### config.mk
export PLATFORM = ihp-sg13g2
export DESIGN_NAME = alu_output_monitor
export DESIGN_NICKNAME = d
export VERILOG_FILES = /design/src/rtl/alu_output_monitor.sv
export SDC_FILE = /design/constraint.sdc
export NUM_CORES = 1
export LEC_CHECK = 0
export ABC_AREA = 0
export BUFFER_PORTS_ARGS = -buffer_cell sg13g2_buf_4
export CAP_MARGIN = 0
export CORE_ASPECT_RATIO = 1.5
export CORE_UTILIZATION = 40
export DETAILED_ROUTE_END_ITERATION = 12
export PLACE_DENSITY = 0.72
export SLEW_MARGIN = 20
export SYNTH_ARGS = -nofsm -noshare
export SYNTH_HDL_FRONTEND = slang
export SYNTH_SLANG_ARGS = --single-unit
### constraint.sdc
create_clock -name clk -period 2.4 [get_ports clk]
set_input_delay 0.12 -clock clk [delete_from_list [all_inputs] [get_ports clk]]
set_output_delay 0.12 -clock clk [all_outputs]
set_load 0.005 [all_outputs]
### src/rtl/alu_output_monitor.sv
// Runtime checker for the 4-bit ALU: recomputes each sampled transaction with a golden model,
// counts mismatches, logs the first failure and raises a sticky alarm at THRESHOLD.
module alu_output_monitor #(
    parameter int CNT_W     = 8,
    parameter int THRESHOLD = 1
) (
    input  logic             clk,
    input  logic             rst_n,
    input  logic             enable,
    input  logic             clear,
    input  logic             in_valid,
    input  logic [3:0]       A,
    input  logic [3:0]       B,
    input  logic [1:0]       op,
    input  logic [3:0]       dut_result,
    input  logic             dut_carry,
    input  logic             dut_zero,
    input  logic             dut_overflow,
    output logic             chk_valid,
    output logic             mismatch,
    output logic [3:0]       mismatch_flags,
    output logic [CNT_W-1:0] mismatch_count,
    output logic             alarm,
    output logic             log_valid,
    output logic [14:0]      log_data,
    output logic [1:0]       state
);

    // state | meaning
    // IDLE  | monitoring off, nothing captured
    // ARMED | capturing and checking transactions
    // ALARM | threshold reached; checking continues until clear/reset
    typedef enum logic [1:0] {
        IDLE  = 2'b00,
        ARMED = 2'b01,
        ALARM = 2'b10
    } state_t;

    localparam logic [CNT_W-1:0] CNT_MAX = {CNT_W{1'b1}};
    localparam logic [CNT_W-1:0] THR     = CNT_W'(THRESHOLD);

    state_t     state_q;
    logic       s1_valid;
    logic [3:0] s1_a;
    logic [3:0] s1_b;
    logic [1:0] s1_op;
    logic [3:0] s1_res;
    logic       s1_c;
    logic       s1_z;
    logic       s1_v;

    logic [4:0]       g_sum;
    logic             g_v;
    logic [3:0]       flags_next;
    logic             mis_next;
    logic [CNT_W-1:0] count_next;
    logic             alarm_next;

    assign state = state_q;

    always_comb begin
        g_sum = 5'd0;
        g_v   = 1'b0;
        case (s1_op)
            2'b00: begin
                g_sum = {1'b0, s1_a} + {1'b0, s1_b};
                g_v   = (s1_a[3] == s1_b[3]) && (g_sum[3] != s1_a[3]);
            end
            2'b01: begin
                // carry out of A + ~B + 1 is the "no borrow" indication
                g_sum = {1'b0, s1_a} + {1'b0, ~s1_b} + 5'd1;
                g_v   = (s1_a[3] != s1_b[3]) && (g_sum[3] != s1_a[3]);
            end
            2'b10:   g_sum = {1'b0, s1_a & s1_b};
            default: g_sum = {1'b0, s1_a | s1_b};
        endcase
    end

    always_comb begin
        flags_next = {g_sum[3:0] != s1_res,
                      g_sum[4] != s1_c,
                      (g_sum[3:0] == 4'd0) != s1_z,
                      g_v != s1_v};
        mis_next   = s1_valid && (flags_next != 4'd0);
        count_next = mismatch_count;
        if (mis_next && (mismatch_count != CNT_MAX))
            count_next = mismatch_count + 1'b1;
        alarm_next = alarm || (count_next >= THR);
    end

    always_ff @(posedge clk or negedge rst_n) begin
        if (!rst_n) begin
            state_q        <= IDLE;
            s1_valid       <= 1'b0;
            s1_a           <= 4'd0;
            s1_b           <= 4'd0;
            s1_op          <= 2'd0;
            s1_res         <= 4'd0;
            s1_c           <= 1'b0;
            s1_z           <= 1'b0;
            s1_v           <= 1'b0;
            chk_valid      <= 1'b0;
            mismatch       <= 1'b0;
            mismatch_flags <= 4'd0;
            mismatch_count <= '0;
            alarm          <= 1'b0;
            log_valid      <= 1'b0;
            log_data       <= 15'd0;
        end else if (clear) begin
            state_q        <= enable ? ARMED : IDLE;
            s1_valid       <= 1'b0;
            s1_a           <= 4'd0;
            s1_b           <= 4'd0;
            s1_op          <= 2'd0;
            s1_res         <= 4'd0;
            s1_c           <= 1'b0;
            s1_z           <= 1'b0;
            s1_v           <= 1'b0;
            chk_valid      <= 1'b0;
            mismatch       <= 1'b0;
            mismatch_flags <= 4'd0;
            mismatch_count <= '0;
            alarm          <= 1'b0;
            log_valid      <= 1'b0;
            log_data       <= 15'd0;
        end else begin
            s1_valid <= in_valid && (state_q != IDLE);
            if (in_valid && (state_q != IDLE)) begin
                s1_a   <= A;
                s1_b   <= B;
                s1_op  <= op;
                s1_res <= dut_result;
                s1_c   <= dut_carry;
                s1_z   <= dut_zero;
                s1_v   <= dut_overflow;
            end

            chk_valid      <= s1_valid;
            mismatch       <= mis_next;
            mismatch_flags <= s1_valid ? flags_next : 4'd0;
            mismatch_count <= count_next;
            alarm          <= alarm_next;

            if (mis_next && !log_valid) begin
                log_valid <= 1'b1;
                log_data  <= {s1_op, s1_a, s1_b, s1_res, s1_c};
            end

            // an entry still in flight after enable drops may cross the threshold
            case (state_q)
                IDLE: begin
                    if (alarm_next)  state_q <= ALARM;
                    else if (enable) state_q <= ARMED;
                end
                ARMED: begin
                    if (alarm_next)   state_q <= ALARM;
                    else if (!enable) state_q <= IDLE;
                end
                ALARM:   state_q <= ALARM;
                default: state_q <= IDLE;
            endcase
        end
    end

endmodule

==> summary.txt, run 1 <==
Clock tree
  – Number of sinks driven by the clock tree: 51
  – Clock tree from TritonCTS: built
  – Clock root buffer master: sg13g2_buf_4
  – CTS Buffer Depth: 2
  – Register clock-pin slew on the reported worst setup and hold paths: 50 ps
  – CTS Hold Buffers Added: 0
  – TritonCTS Buffers: 9
  – Htree depth: 3
  – Skew-Pair Late Insertion Delay: 230 ps

Timing
  – Hold slack: 31.0 ps
  – Maximum frequency from static timing analysis: 449 MHz
  – Final setup TNS: 0 ps
  – Relative slew margins: 0.867
  – Unrepaired setup endpoints after global routing: false
  – Period utilisation layout: 0.929
  – Final number of setup-violating endpoints: 0
  – Pins over their fanout limit: 0
  – Minimum period implied by the final worst setup slack: 2230 ps
  – Number of hold violations in the final report: 0
  – Pin slew with the least headroom to its limit: 334 ps
  – Fin worst setup slack: 171 ps
  – Max Slew Vio Count: 0
  – Worst setup skew after layout: 5.86 ps

GRT
  – Wire length of the first global-routing pass: 16.5 mm
  – Initial antenna violation count: 0
  – Global routing Metal2 resource utilization: 0.182
  – Metal3 layer usage reported by global route: 0.0904
  – Total gr overflow: 0
  – Via count of the first global-routing pass: 2586
  – Metal4 usage in global routing: 0
  – Busiest layer in global routing: Metal2
  – GRT Resource Usage Total: 0.0658
  – Maximum number of pins on one net before global-route repair: 9

Logic synthesis
  – Sequential cell area fraction in the yosys report: 0.482
  – Dominant cells by area after synthesis: sg13g2_dfrbpq_1 (48%), sg13g2_o21ai_1 (5.8%), sg13g2_a21oi_1 (4.7%), sg13g2_a22oi_1 (4.4%), sg13g2_nor2_1 (4.3%)
  – Synth top area share: 0.482
  – Dominant cell type by area after synthesis: sg13g2_dfrbpq_1
  – Post-Synthesis Mean Instance Area: 15.3 sq um
  – Synthesis warning total: 1
  – Synthesized netlist cell count: 338
  – Mapped Area: 5180 sq um
  – Net count after synthesis: 360
  – Post-synthesis register bit count: 51
  – Number of distinct library cells after synthesis: 31

Drt
  – Initial DRT Pass Iterations: 5
  – DR WL/cell: 24.2 um
  – Via total after detailed routing: 2605
  – Detailed router's first-iteration violation count: 210
  – Avg Vias per Cell: 6.14
  – Post-route ant nets: 0
  – Routed wire length: 10.3 mm
  – Remaining design rule violation count: 0

Flow run
  – Max cap viols: 0

Worst setup path
  – WP data arrival: 2340 ps
  – Worst-path fanout max: 8
  – Worst Path Class, Setup: reg -> reg
  – Startpoint types: flop
  – Critical path required time: 2510 ps
  – Critical path endpoint category: flop

Power
  – P_leak: 430 nW
  – Peak ir drop on the vdd network: 2.66 mV
  – Cell area power density: 343 nW/um^2
  – Power Total: 2.13 mW

Cells and area
  – Diode insertion count for antenna repair: 0
  – Relative area change from synthesis to final layout: 19.9%
  – Most used cells in the layout excluding fill and tap cells: sg13g2_buf_4 (64), sg13g2_dfrbpq_1 (51), sg13g2_inv_1 (40)
  – Post-route non-filler standard cell count: 424
  – Fin util: 0.493
  – Number of fill cells: 758
  – Fraction of final layout cells with drive strength greater than 1: 0.172
  – Final net count: 443
  – Final standard cell area without fillers: 6210 sq um
  – Most common cell after layout, fill and taps aside: sg13g2_buf_4

Placed design
  – Placed Cells: 407
  – DP HPWL: 8.36 mm
  – Gpl congestion: 0.473
  – Worst setup slack before clock tree synthesis: 135 ps
  – Count of input and output buffers: 54
  – Placed instance area: 6020 sq um

Floorplanning
  – Tap cells: 0
  – Starting Density: 0.411
  – Floorplan die height: 174 um
  – Die extent in x: 128 um
  – DIE AREA: 22300 sq um
  – I/O pin count: 55
  – Core Footprint: 12600 sq um
  – Core Rows: 36

Run status
  – Result of the run: finished, final reports clean

Worst hold path
  – Path class of the lowest-slack min-delay path: in -> reg
-- cell type report --
| type | count | area [sq um] | area share |
|---|---|---|---|
| inverters | 35 | 191 | 0.0307 |
| multi-input cells | 232 | 2290 | 0.369 |
| clock inverters | 5 | 27.2 | 0.00438 |
| flip-flops and latches | 51 | 2500 | 0.402 |
| repair buffers | 92 | 1080 | 0.173 |
| clock buffers | 9 | 131 | 0.0210 |
-- synth_stat cells --
master	n
sg13g2_a21o_1	3
sg13g2_nand4_1	6
sg13g2_or3_1	1
sg13g2_mux2_1	7
sg13g2_nor2_1	31
sg13g2_or2_1	9
sg13g2_buf_1	11
sg13g2_xor2_1	4
sg13g2_nor2_2	1
sg13g2_nand3b_1	1
sg13g2_nor2b_1	7
sg13g2_dfrbpq_1	51
sg13g2_nor3_1	7
sg13g2_and3_1	2
sg13g2_nand2_1	27
sg13g2_xnor2_1	9
sg13g2_nor4_1	3
sg13g2_buf_8	2
sg13g2_or4_1	2
sg13g2_a221oi_1	10
sg13g2_a22oi_1	21
sg13g2_nand3_1	6
sg13g2_buf_4	3
sg13g2_and2_1	7
sg13g2_nand2b_1	6
sg13g2_inv_1	35
sg13g2_buf_2	4
sg13g2_nand2_2	1
sg13g2_a21oi_1	27
sg13g2_nand2b_2	1
sg13g2_o21ai_1	33
-- routing by layer --
metal	vias up	share of wire	routed length [um]
Metal5	-	0	0
Metal4	0	0.032	331
Metal3	55	0.38	3880
Metal2	1176	0.59	6060
Metal1	1374	-	-
-- power breakdown --
| group | internal, mW | total [mW] | switching (mW) |
|---|---|---|---|
| Combinational | 0.225 | 0.487 | 0.262 |
| Sequential | 1.26 | 1.32 | 0.0629 |
| Clock | 0.144 | 0.325 | 0.181 |
| Total | 1.62 | 2.13 | 0.506 |
-- state kept, by name, indices dropped and copies added (netlist names), 2 cells and up --
| register | cells |
|---|---|
| log_data | 15 |
| mismatch_count | 8 |
| mismatch_flags | 4 |
| s1_a | 4 |
| s1_b | 4 |
| s1_res | 4 |
| s1_op | 2 |
| state | 2 |
-- worst max-delay path, stage by stage, from the launching register on --
cell	delay (ps)
sg13g2_dfrbpq_1	250
sg13g2_buf_4	150
sg13g2_a22oi_1	90
sg13g2_or2_1	130
sg13g2_mux2_1	160
sg13g2_mux2_1	140
sg13g2_a221oi_1	190
sg13g2_mux2_1	240
sg13g2_or2_1	150
sg13g2_o21ai_1	180
sg13g2_mux2_1	160
sg13g2_nand4_1	150
sg13g2_a21oi_1	100
-- timing repair --
| action | 4_1_cts | 5_1_grt |
|---|---|---|
| resized for setup | 0 | 5 |
| setup endpoints to repair | 0 | 18 |
| setup buffers | 0 | 3 |
-- cell families after synthesis --
family,after synthesis,share of synthesized area
compound gates,94,0.184
xor+xnor,13,0.0364
buf+inv,55,0.0767
flops,51,0.482
mux,7,0.0245
simple gates,118,0.196
-- final timing paths --
check / to / slack [ps] / from / cells past startpoint
hold reg to reg: log_data[5] / 320 / log_data[5] / 2
hold / removal: state[0] / 30 / enable / 3
setup / recovery: state[0] / 170 / s1_a[1] / 12
setup reg to reg: state[0] / 170 / s1_a[1] / 12
max in group asynchronous: mismatch_flags[0] / 1630 / rst_n / 4
min in group asynchronous: log_data[9] / 90 / rst_n / 1
Power figures use the tool's default switching activity.
==> run 2, diff against run 1 <==
--- a/config.mk
+++ b/config.mk
@@ -12,6 +12,7 @@
 export CORE_UTILIZATION = 40
 export DETAILED_ROUTE_END_ITERATION = 12
 export PLACE_DENSITY = 0.72
+export RECOVER_POWER = 50
 export SLEW_MARGIN = 20
 export SYNTH_ARGS = -nofsm -noshare
 export SYNTH_HDL_FRONTEND = slang
==> summary.txt, run 2 (same netlist as run 1, synthesis figures left out) <==
Cells and area
  – Multi-input combinational cell area: 2290 sq um (unchanged)
  – Register containing the most flip-flops in the final layout: log_data
  – Number of fill cells: 759 (+0.13%)
  – Diode insertion count for antenna repair: 0 (unchanged)
  – Fraction of final layout cells with drive strength greater than 1: 0.116 (-0.0566)
  – Final standard cell area without fillers: 6210 sq um (-0.12%)
  – Most common cell after layout, fill and taps aside: sg13g2_dfrbpq_1
  – Final net count: 443 (unchanged)
  – Largest register FFs: 15 (unchanged)
  – Relative area change from synthesis to final layout: 19.7%
  – Registers with the most flip-flops: log_data (15), mismatch_count (8)
  – Most used cells in the layout excluding fill and tap cells: sg13g2_dfrbpq_1 (51), sg13g2_inv_1 (40), sg13g2_buf_4 (40)
  – Post-route non-filler standard cell count: 424 (unchanged)
  – Footprint of the flip-flops and latches: 2500 sq um (unchanged)
  – Fin util: 0.492 (-0.000576)

Run status
  – Result of the run: finished, final reports clean

Flow run
  – Max cap viols: 0 (unchanged)

Worst setup path
  – Slowest cell delay on critical path: 250 ps (about the same)
  – Worst Path Class, Setup: reg -> reg
  – Critical path endpoint category: flop
  – Cell with the biggest individual delay on the critical path: sg13g2_dfrbpq_1
  – Worst-path fanout max: 8 (unchanged)
  – Startpoint types: flop
  – Critical Path Source: s1_a[1]
  – Ordered list of cells on the worst path: buf_4 > a22oi_1 > or2_1 > mux2_1 > mux2_1 > a221oi_1 > mux2_1 > or2_1 > o21ai_1 > mux2_1 > nand4_1 > a21oi_1
  – FF-to-FF Start: s1_a[1]
  – Register-to-register setup slack: 170 ps (about the same)
  – WP data arrival: 2330 ps (about the same)
  – Worst reg2reg path depth: 12 (unchanged)
  – Crit path top cell by count: sg13g2_mux2_1
  – Reg2Reg Capture Point: state[0]
  – Critical path required time: 2500 ps (about the same)

Clock tree
  – TritonCTS Buffers: 9 (unchanged)
  – Number of sinks driven by the clock tree: 51 (unchanged)
  – Skew-Pair Late Insertion Delay: 230 ps (about the same)
  – Register clock-pin slew on the reported worst setup and hold paths: 50 ps (about the same)
  – CTS Hold Buffers Added: 0 (unchanged)
  – Htree depth: 3 (unchanged)
  – CTS Buffer Depth: 2 (unchanged)
  – Clock root buffer master: sg13g2_buf_4
  – Clock tree from TritonCTS: built

Timing
  – Final setup TNS: 0 ps (unchanged)
  – Pin slew with the least headroom to its limit: 334 ps (-0.144 ps)
  – Number of hold violations in the final report: 0 (unchanged)
  – Maximum frequency from static timing analysis: 449 MHz (about the same)
  – Minimum period implied by the final worst setup slack: 2230 ps (+0.734 ps)
  – Final number of setup-violating endpoints: 0 (unchanged)
  – Relative slew margins: 0.867 (about the same)
  – Max Slew Vio Count: 0 (unchanged)
  – Hold slack: 35.3 ps (+4.27 ps)
  – Worst setup skew after layout: 6.44 ps (+0.583 ps)
  – Unrepaired setup endpoints after global routing: false
  – Period utilisation layout: 0.929 (about the same)
  – Pins over their fanout limit: 0 (unchanged)

Power
  – Sequential share of power: 0.620 (about the same)
  – P_leak: 426 nW (-0.93%)
  – Switching power: 0.501 mW (-1.1%)
  – Internal: 1.62 mW (-0.29%)
  – Peak ir drop on the vdd network: 2.66 mV (-0.22%)
  – Switching part of the total power: 0.236 (-0.00139)
  – Gate power share: 0.227 (-0.002)
  – Cell area power density: 342 nW/um^2 (-0.36%)
  – Clock network fraction of total power: 0.153 (about the same)

Floorplanning
  – Starting Density: 0.411 (unchanged)
  – Tap cells: 0 (unchanged)
  – Core Footprint: 12600 sq um (unchanged)
  – Floorplan die height: 174 um (unchanged)
  – I/O pin count: 55 (unchanged)
  – Core Rows: 36 (unchanged)
  – Die extent in x: 128 um (unchanged)
  – DIE AREA: 22300 sq um (unchanged)

GRT
  – Initial antenna violation count: 0 (unchanged)
  – Via count of the first global-routing pass: 2586 (unchanged)
  – Maximum number of pins on one net before global-route repair: 9 (unchanged)
  – Wire length of the first global-routing pass: 16.5 mm (unchanged)
  – GRT Resource Usage Total: 0.0658 (unchanged)
  – Total gr overflow: 0 (unchanged)

Drt
  – Detailed router's first-iteration violation count: 207 (-1.4%)
  – Post-route ant nets: 0 (unchanged)
  – Via total after detailed routing: 2594 (-0.42%)
  – DR WL/cell: 24.3 um (+0.25%)
  – Routed wire length: 10.3 mm (+0.25%)
  – Initial DRT Pass Iterations: 4 (-1)
  – Remaining design rule violation count: 0 (unchanged)
  – Avg Vias per Cell: 6.12 (-0.42%)

Placed design
  – Placed Cells: 407 (unchanged)
  – Count of input and output buffers: 54 (unchanged)
  – DP HPWL: 8.36 mm (unchanged)
  – Gpl congestion: 0.473 (unchanged)
  – Placed instance area: 6020 sq um (unchanged)

Worst hold path
  – Cell depth of the worst min-delay path: 3 (unchanged)
  – Path class of the lowest-slack min-delay path: in -> reg
  – Endpoint, Worst Hold: state[0]
  – Worst min-delay path startpoint: enable
## run 2: how the worst max path moves through the flow
stage | depth (start not counted) | endpoint | slack (ps)
5_1_grt | 13 | log_data[9] | 10
4_1_cts | 13 | log_data[9] | 110
6_report | 12 | state[0] | 170
3_5_place_dp | 13 | log_data[11] | 130
2_1_floorplan | 12 | state[0] | 470
3_3_place_gp | 13 | log_data[6] | 230
## run 2: layout make-up
| class | instances | area share |
|---|---|---|
| multi-input combinational | 232 | 0.369 |
| inverter | 35 | 0.0307 |
| clock inverter | 5 | 0.00438 |
| timing repair buffer | 92 | 0.172 |
| sequential | 51 | 0.403 |
| clock buffer | 9 | 0.0210 |
## run 2: critical path, delay by kind of cell, from the launching register on
kind | cells | cell delay (ps)
buf+inv | 1 | 160
compound gates | 4 | 560
simple gates | 3 | 440
flops | 1 | 250
mux | 4 | 710
## run 2: power by group through the flow
stage	sequential [mW]	clock, mW	combinational [mW]
finish	1.31	0.324	0.482
CTS	1.32	0.338	0.476
floorplan	1.30	0	0.339
detailed placement	1.33	0	0.474
global placement	1.33	0	0.465
global route	1.32	0.369	0.537
## run 2: routing by layer
metal	track usage	vias to the layer above	wire length [um]
Metal5	0	-	0
Metal4	0	0	511
Metal1	-	1373	-
Metal2	0.182	1149	5900
Metal3	0.0904	72	3890
## run 2: repair_timing
action,in CTS,in global routing
setup buffers,0,3
gates resized for setup,0,5
endpoints found under the setup margin,0,18
## run 2: through the flow
stage	setup slack, ps	power, mW
6_report	171	2.12
3_5_place_dp	135	1.81
3_3_place_gp	234	1.80
5_1_grt	13.0	2.23
4_1_cts	105	2.13
2_1_floorplan	467	1.64
==> run 3, diff against run 2 <==
--- a/config.mk
+++ b/config.mk
@@ -11,7 +11,7 @@
 export CORE_ASPECT_RATIO = 1.5
 export CORE_UTILIZATION = 40
 export DETAILED_ROUTE_END_ITERATION = 12
-export PLACE_DENSITY = 0.72
+export PLACE_DENSITY_LB_ADDON = 0.05
 export RECOVER_POWER = 50
 export SLEW_MARGIN = 20
 export SYNTH_ARGS = -nofsm -noshare
==> summary.txt, run 3 (same netlist as run 1, synthesis figures left out) <==
Placed design
  – Count of input and output buffers: 54 (unchanged)
  – Gpl congestion: 0.463 (-2.0%)
  – Worst setup slack before clock tree synthesis: 86.8 ps (-48.0 ps)
  – Placed Cells: 407 (unchanged)
  – DP HPWL: 8.72 mm (+4.3%)

Timing
  – Pin slew with the least headroom to its limit: 254 ps (-79.2 ps)
  – Pins over their fanout limit: 0 (unchanged)
  – Final number of setup-violating endpoints: 0 (unchanged)
  – Maximum frequency from static timing analysis: 456 MHz (+1.6%)
  – Fin worst setup slack: 205 ps (+34.0 ps)
  – Final setup TNS: 0 ps (unchanged)
  – Number of hold violations in the final report: 0 (unchanged)
  – Max Slew Vio Count: 0 (unchanged)
  – Period utilisation layout: 0.915 (-0.0142)
  – Minimum period implied by the final worst setup slack: 2200 ps (-34.0 ps)
  – Worst setup skew after layout: 7.33 ps (+0.886 ps)
  – Relative slew margins: 0.899 (+0.0316)

Floorplanning
  – Core Footprint: 12600 sq um (unchanged)
  – I/O pin count: 55 (unchanged)
  – Tap cells: 0 (unchanged)
  – Die extent in x: 128 um (unchanged)
  – DIE AREA: 22300 sq um (unchanged)
  – Floorplan die height: 174 um (unchanged)
  – Starting Density: 0.411 (unchanged)
  – Core Rows: 36 (unchanged)

Clock tree
  – Register clock-pin slew on the reported worst setup and hold paths: 50 ps (about the same)
  – Skew-Pair Late Insertion Delay: 240 ps (about the same)
  – Htree depth: 3 (unchanged)
  – Number of sinks driven by the clock tree: 51 (unchanged)
  – TritonCTS Buffers: 9 (unchanged)
  – CTS Buffer Depth: 2 (unchanged)
  – Clock root buffer master: sg13g2_buf_4
  – Clock tree from TritonCTS: built
  – CTS Hold Buffers Added: 0 (unchanged)

Drt
  – Remaining design rule violation count: 0 (unchanged)
  – Initial DRT Pass Iterations: 4 (unchanged)
  – Detailed router's first-iteration violation count: 151 (-27%)
  – Avg Vias per Cell: 6.03 (-1.5%)
  – Post-route ant nets: 0 (unchanged)
  – Routed wire length: 10.8 mm (+4.4%)
  – Via total after detailed routing: 2580 (-0.54%)
  – DR WL/cell: 25.1 um (+3.4%)

Flow run
  – Max cap viols: 0 (unchanged)

Power
  – Cell area power density: 343 nW/um^2 (+0.34%)
  – Sequential share of power: 0.613 (-0.007)
  – Switching power: 0.513 mW (+2.4%)
  – Internal: 1.63 mW (+0.55%)
  – Switching part of the total power: 0.239 (+0.00328)
  – Power Total: 2.14 mW (+0.98%)
  – Clock network fraction of total power: 0.154 (about the same)
  – Peak ir drop on the vdd network: 3.29 mV (+24%)
  – Gate power share: 0.233 (+0.006)
  – P_leak: 419 nW (-1.8%)

Worst setup path
  – Startpoint types: flop
  – Worst Path Class, Setup: reg -> reg
  – Critical path endpoint category: flop
  – Critical path required time: 2520 ps (+20 ps)
  – Worst-path fanout max: 8 (unchanged)
  – WP data arrival: 2310 ps (-20 ps)

Cells and area
  – Post-route non-filler standard cell count: 428 (+0.94%)
  – Fraction of final layout cells with drive strength greater than 1: 0.107 (-0.00809)
  – Register containing the most flip-flops in the final layout: log_data
  – Most common cell after layout, fill and taps aside: sg13g2_dfrbpq_1
  – Most used cells in the layout excluding fill and tap cells: sg13g2_dfrbpq_1 (50), sg13g2_inv_1 (40), sg13g2_buf_1 (35)
  – Largest register FFs: 15 (unchanged)
  – Relative area change from synthesis to final layout: 20.5%
  – Diode insertion count for antenna repair: 0 (unchanged)
  – Registers with the most flip-flops: log_data (15), mismatch_count (8)
  – Final net count: 447 (+0.90%)

Worst hold path
  – Path class of the lowest-slack min-delay path: in -> reg

GRT
  – Total gr overflow: 0 (unchanged)
  – GRT Resource Usage Total: 0.0693 (+0.00346)
  – Maximum number of pins on one net before global-route repair: 9 (unchanged)
  – Via count of the first global-routing pass: 2537 (-1.9%)
  – Initial antenna violation count: 0 (unchanged)
  – Wire length of the first global-routing pass: 17.1 mm (+3.2%)

Run status
  – Result of the run: finished, final reports clean
==> run 3: changes by cell type in the layout (fill, tap and decap cells not counted), sizes merged <==
cell         delta
buf             -3
dlygate4sd2     +7
==> run 3: power groups by stage <==
stage / clock, mW / sequential (mW) / combinational [mW]
3_3_place_gp: 0 / 1.33 / 0.482
5_1_grt: 0.384 / 1.32 / 0.561
2_1_floorplan: 0 / 1.30 / 0.339
4_1_cts: 0.347 / 1.32 / 0.488
3_5_place_dp: 0 / 1.33 / 0.487
6_report: 0.329 / 1.31 / 0.499
==> run 3: critical path, cell delays in order, from the launching register on <==
cell and delay, ps:
sg13g2_dfrbpq_2 230, sg13g2_buf_2 130, sg13g2_a22oi_1 100, sg13g2_or2_1 130, sg13g2_mux2_1 160, sg13g2_mux2_1 140
sg13g2_a221oi_1 220, sg13g2_mux2_2 240, sg13g2_or2_1 150, sg13g2_o21ai_1 100, sg13g2_buf_2 130, sg13g2_nor2_2 60
sg13g2_buf_1 120, sg13g2_nand2_1 70, sg13g2_a21oi_1 70
==> run 3: path summary, 6_finish.rpt <==
path / start / to / slack, ps / cells past startpoint
worst max-delay path: s1_a[1] / log_data[13] / 200 / 14
worst min-delay path: enable / state[0] / 30 / 3
worst max register to register: s1_a[1] / log_data[13] / 200 / 14
worst min register to register: log_data[2] / log_data[2] / 310 / 2
max in group asynchronous: rst_n / log_data[0] / 1460 / 4
min in group asynchronous: rst_n / s1_a[2] / 190 / 1
==> run 3: final cells by class <==
cell class,count,area [sq um]
inverter,35,191
fill,780,6360
clock buffer,9,131
multi-input combinational,232,2300
sequential,51,2500
clock inverter,5,27.2
timing repair buffer,96,1100
==> run 3: timing repair <==
action	CTS	global route
resized for setup	0	5
setup endpoints to repair	0	21
setup buffers	0	7
==> run 3: per-stage QoR <==
step	area, sq um	hold WS [ps]	utilization
2_1_floorplan	5180	199	-
3_5_place_dp	6030	273	0.478
3_3_place_gp	6030	271	0.478
5_1_grt	6250	6.03	0.496
4_1_cts	6190	16.1	0.491
6_report	6250	32.0	0.496
==> run 3: routing by layer <==
layer | wire [um] | track usage | share of wire | up-vias
Metal1 | - | - | - | 1380
Metal4 | 384 | 0 | 0.036 | 0
Metal5 | 0 | 0 | 0 | -
Metal3 | 3910 | 0.0919 | 0.36 | 64
Metal2 | 6460 | 0.195 | 0.60 | 1136
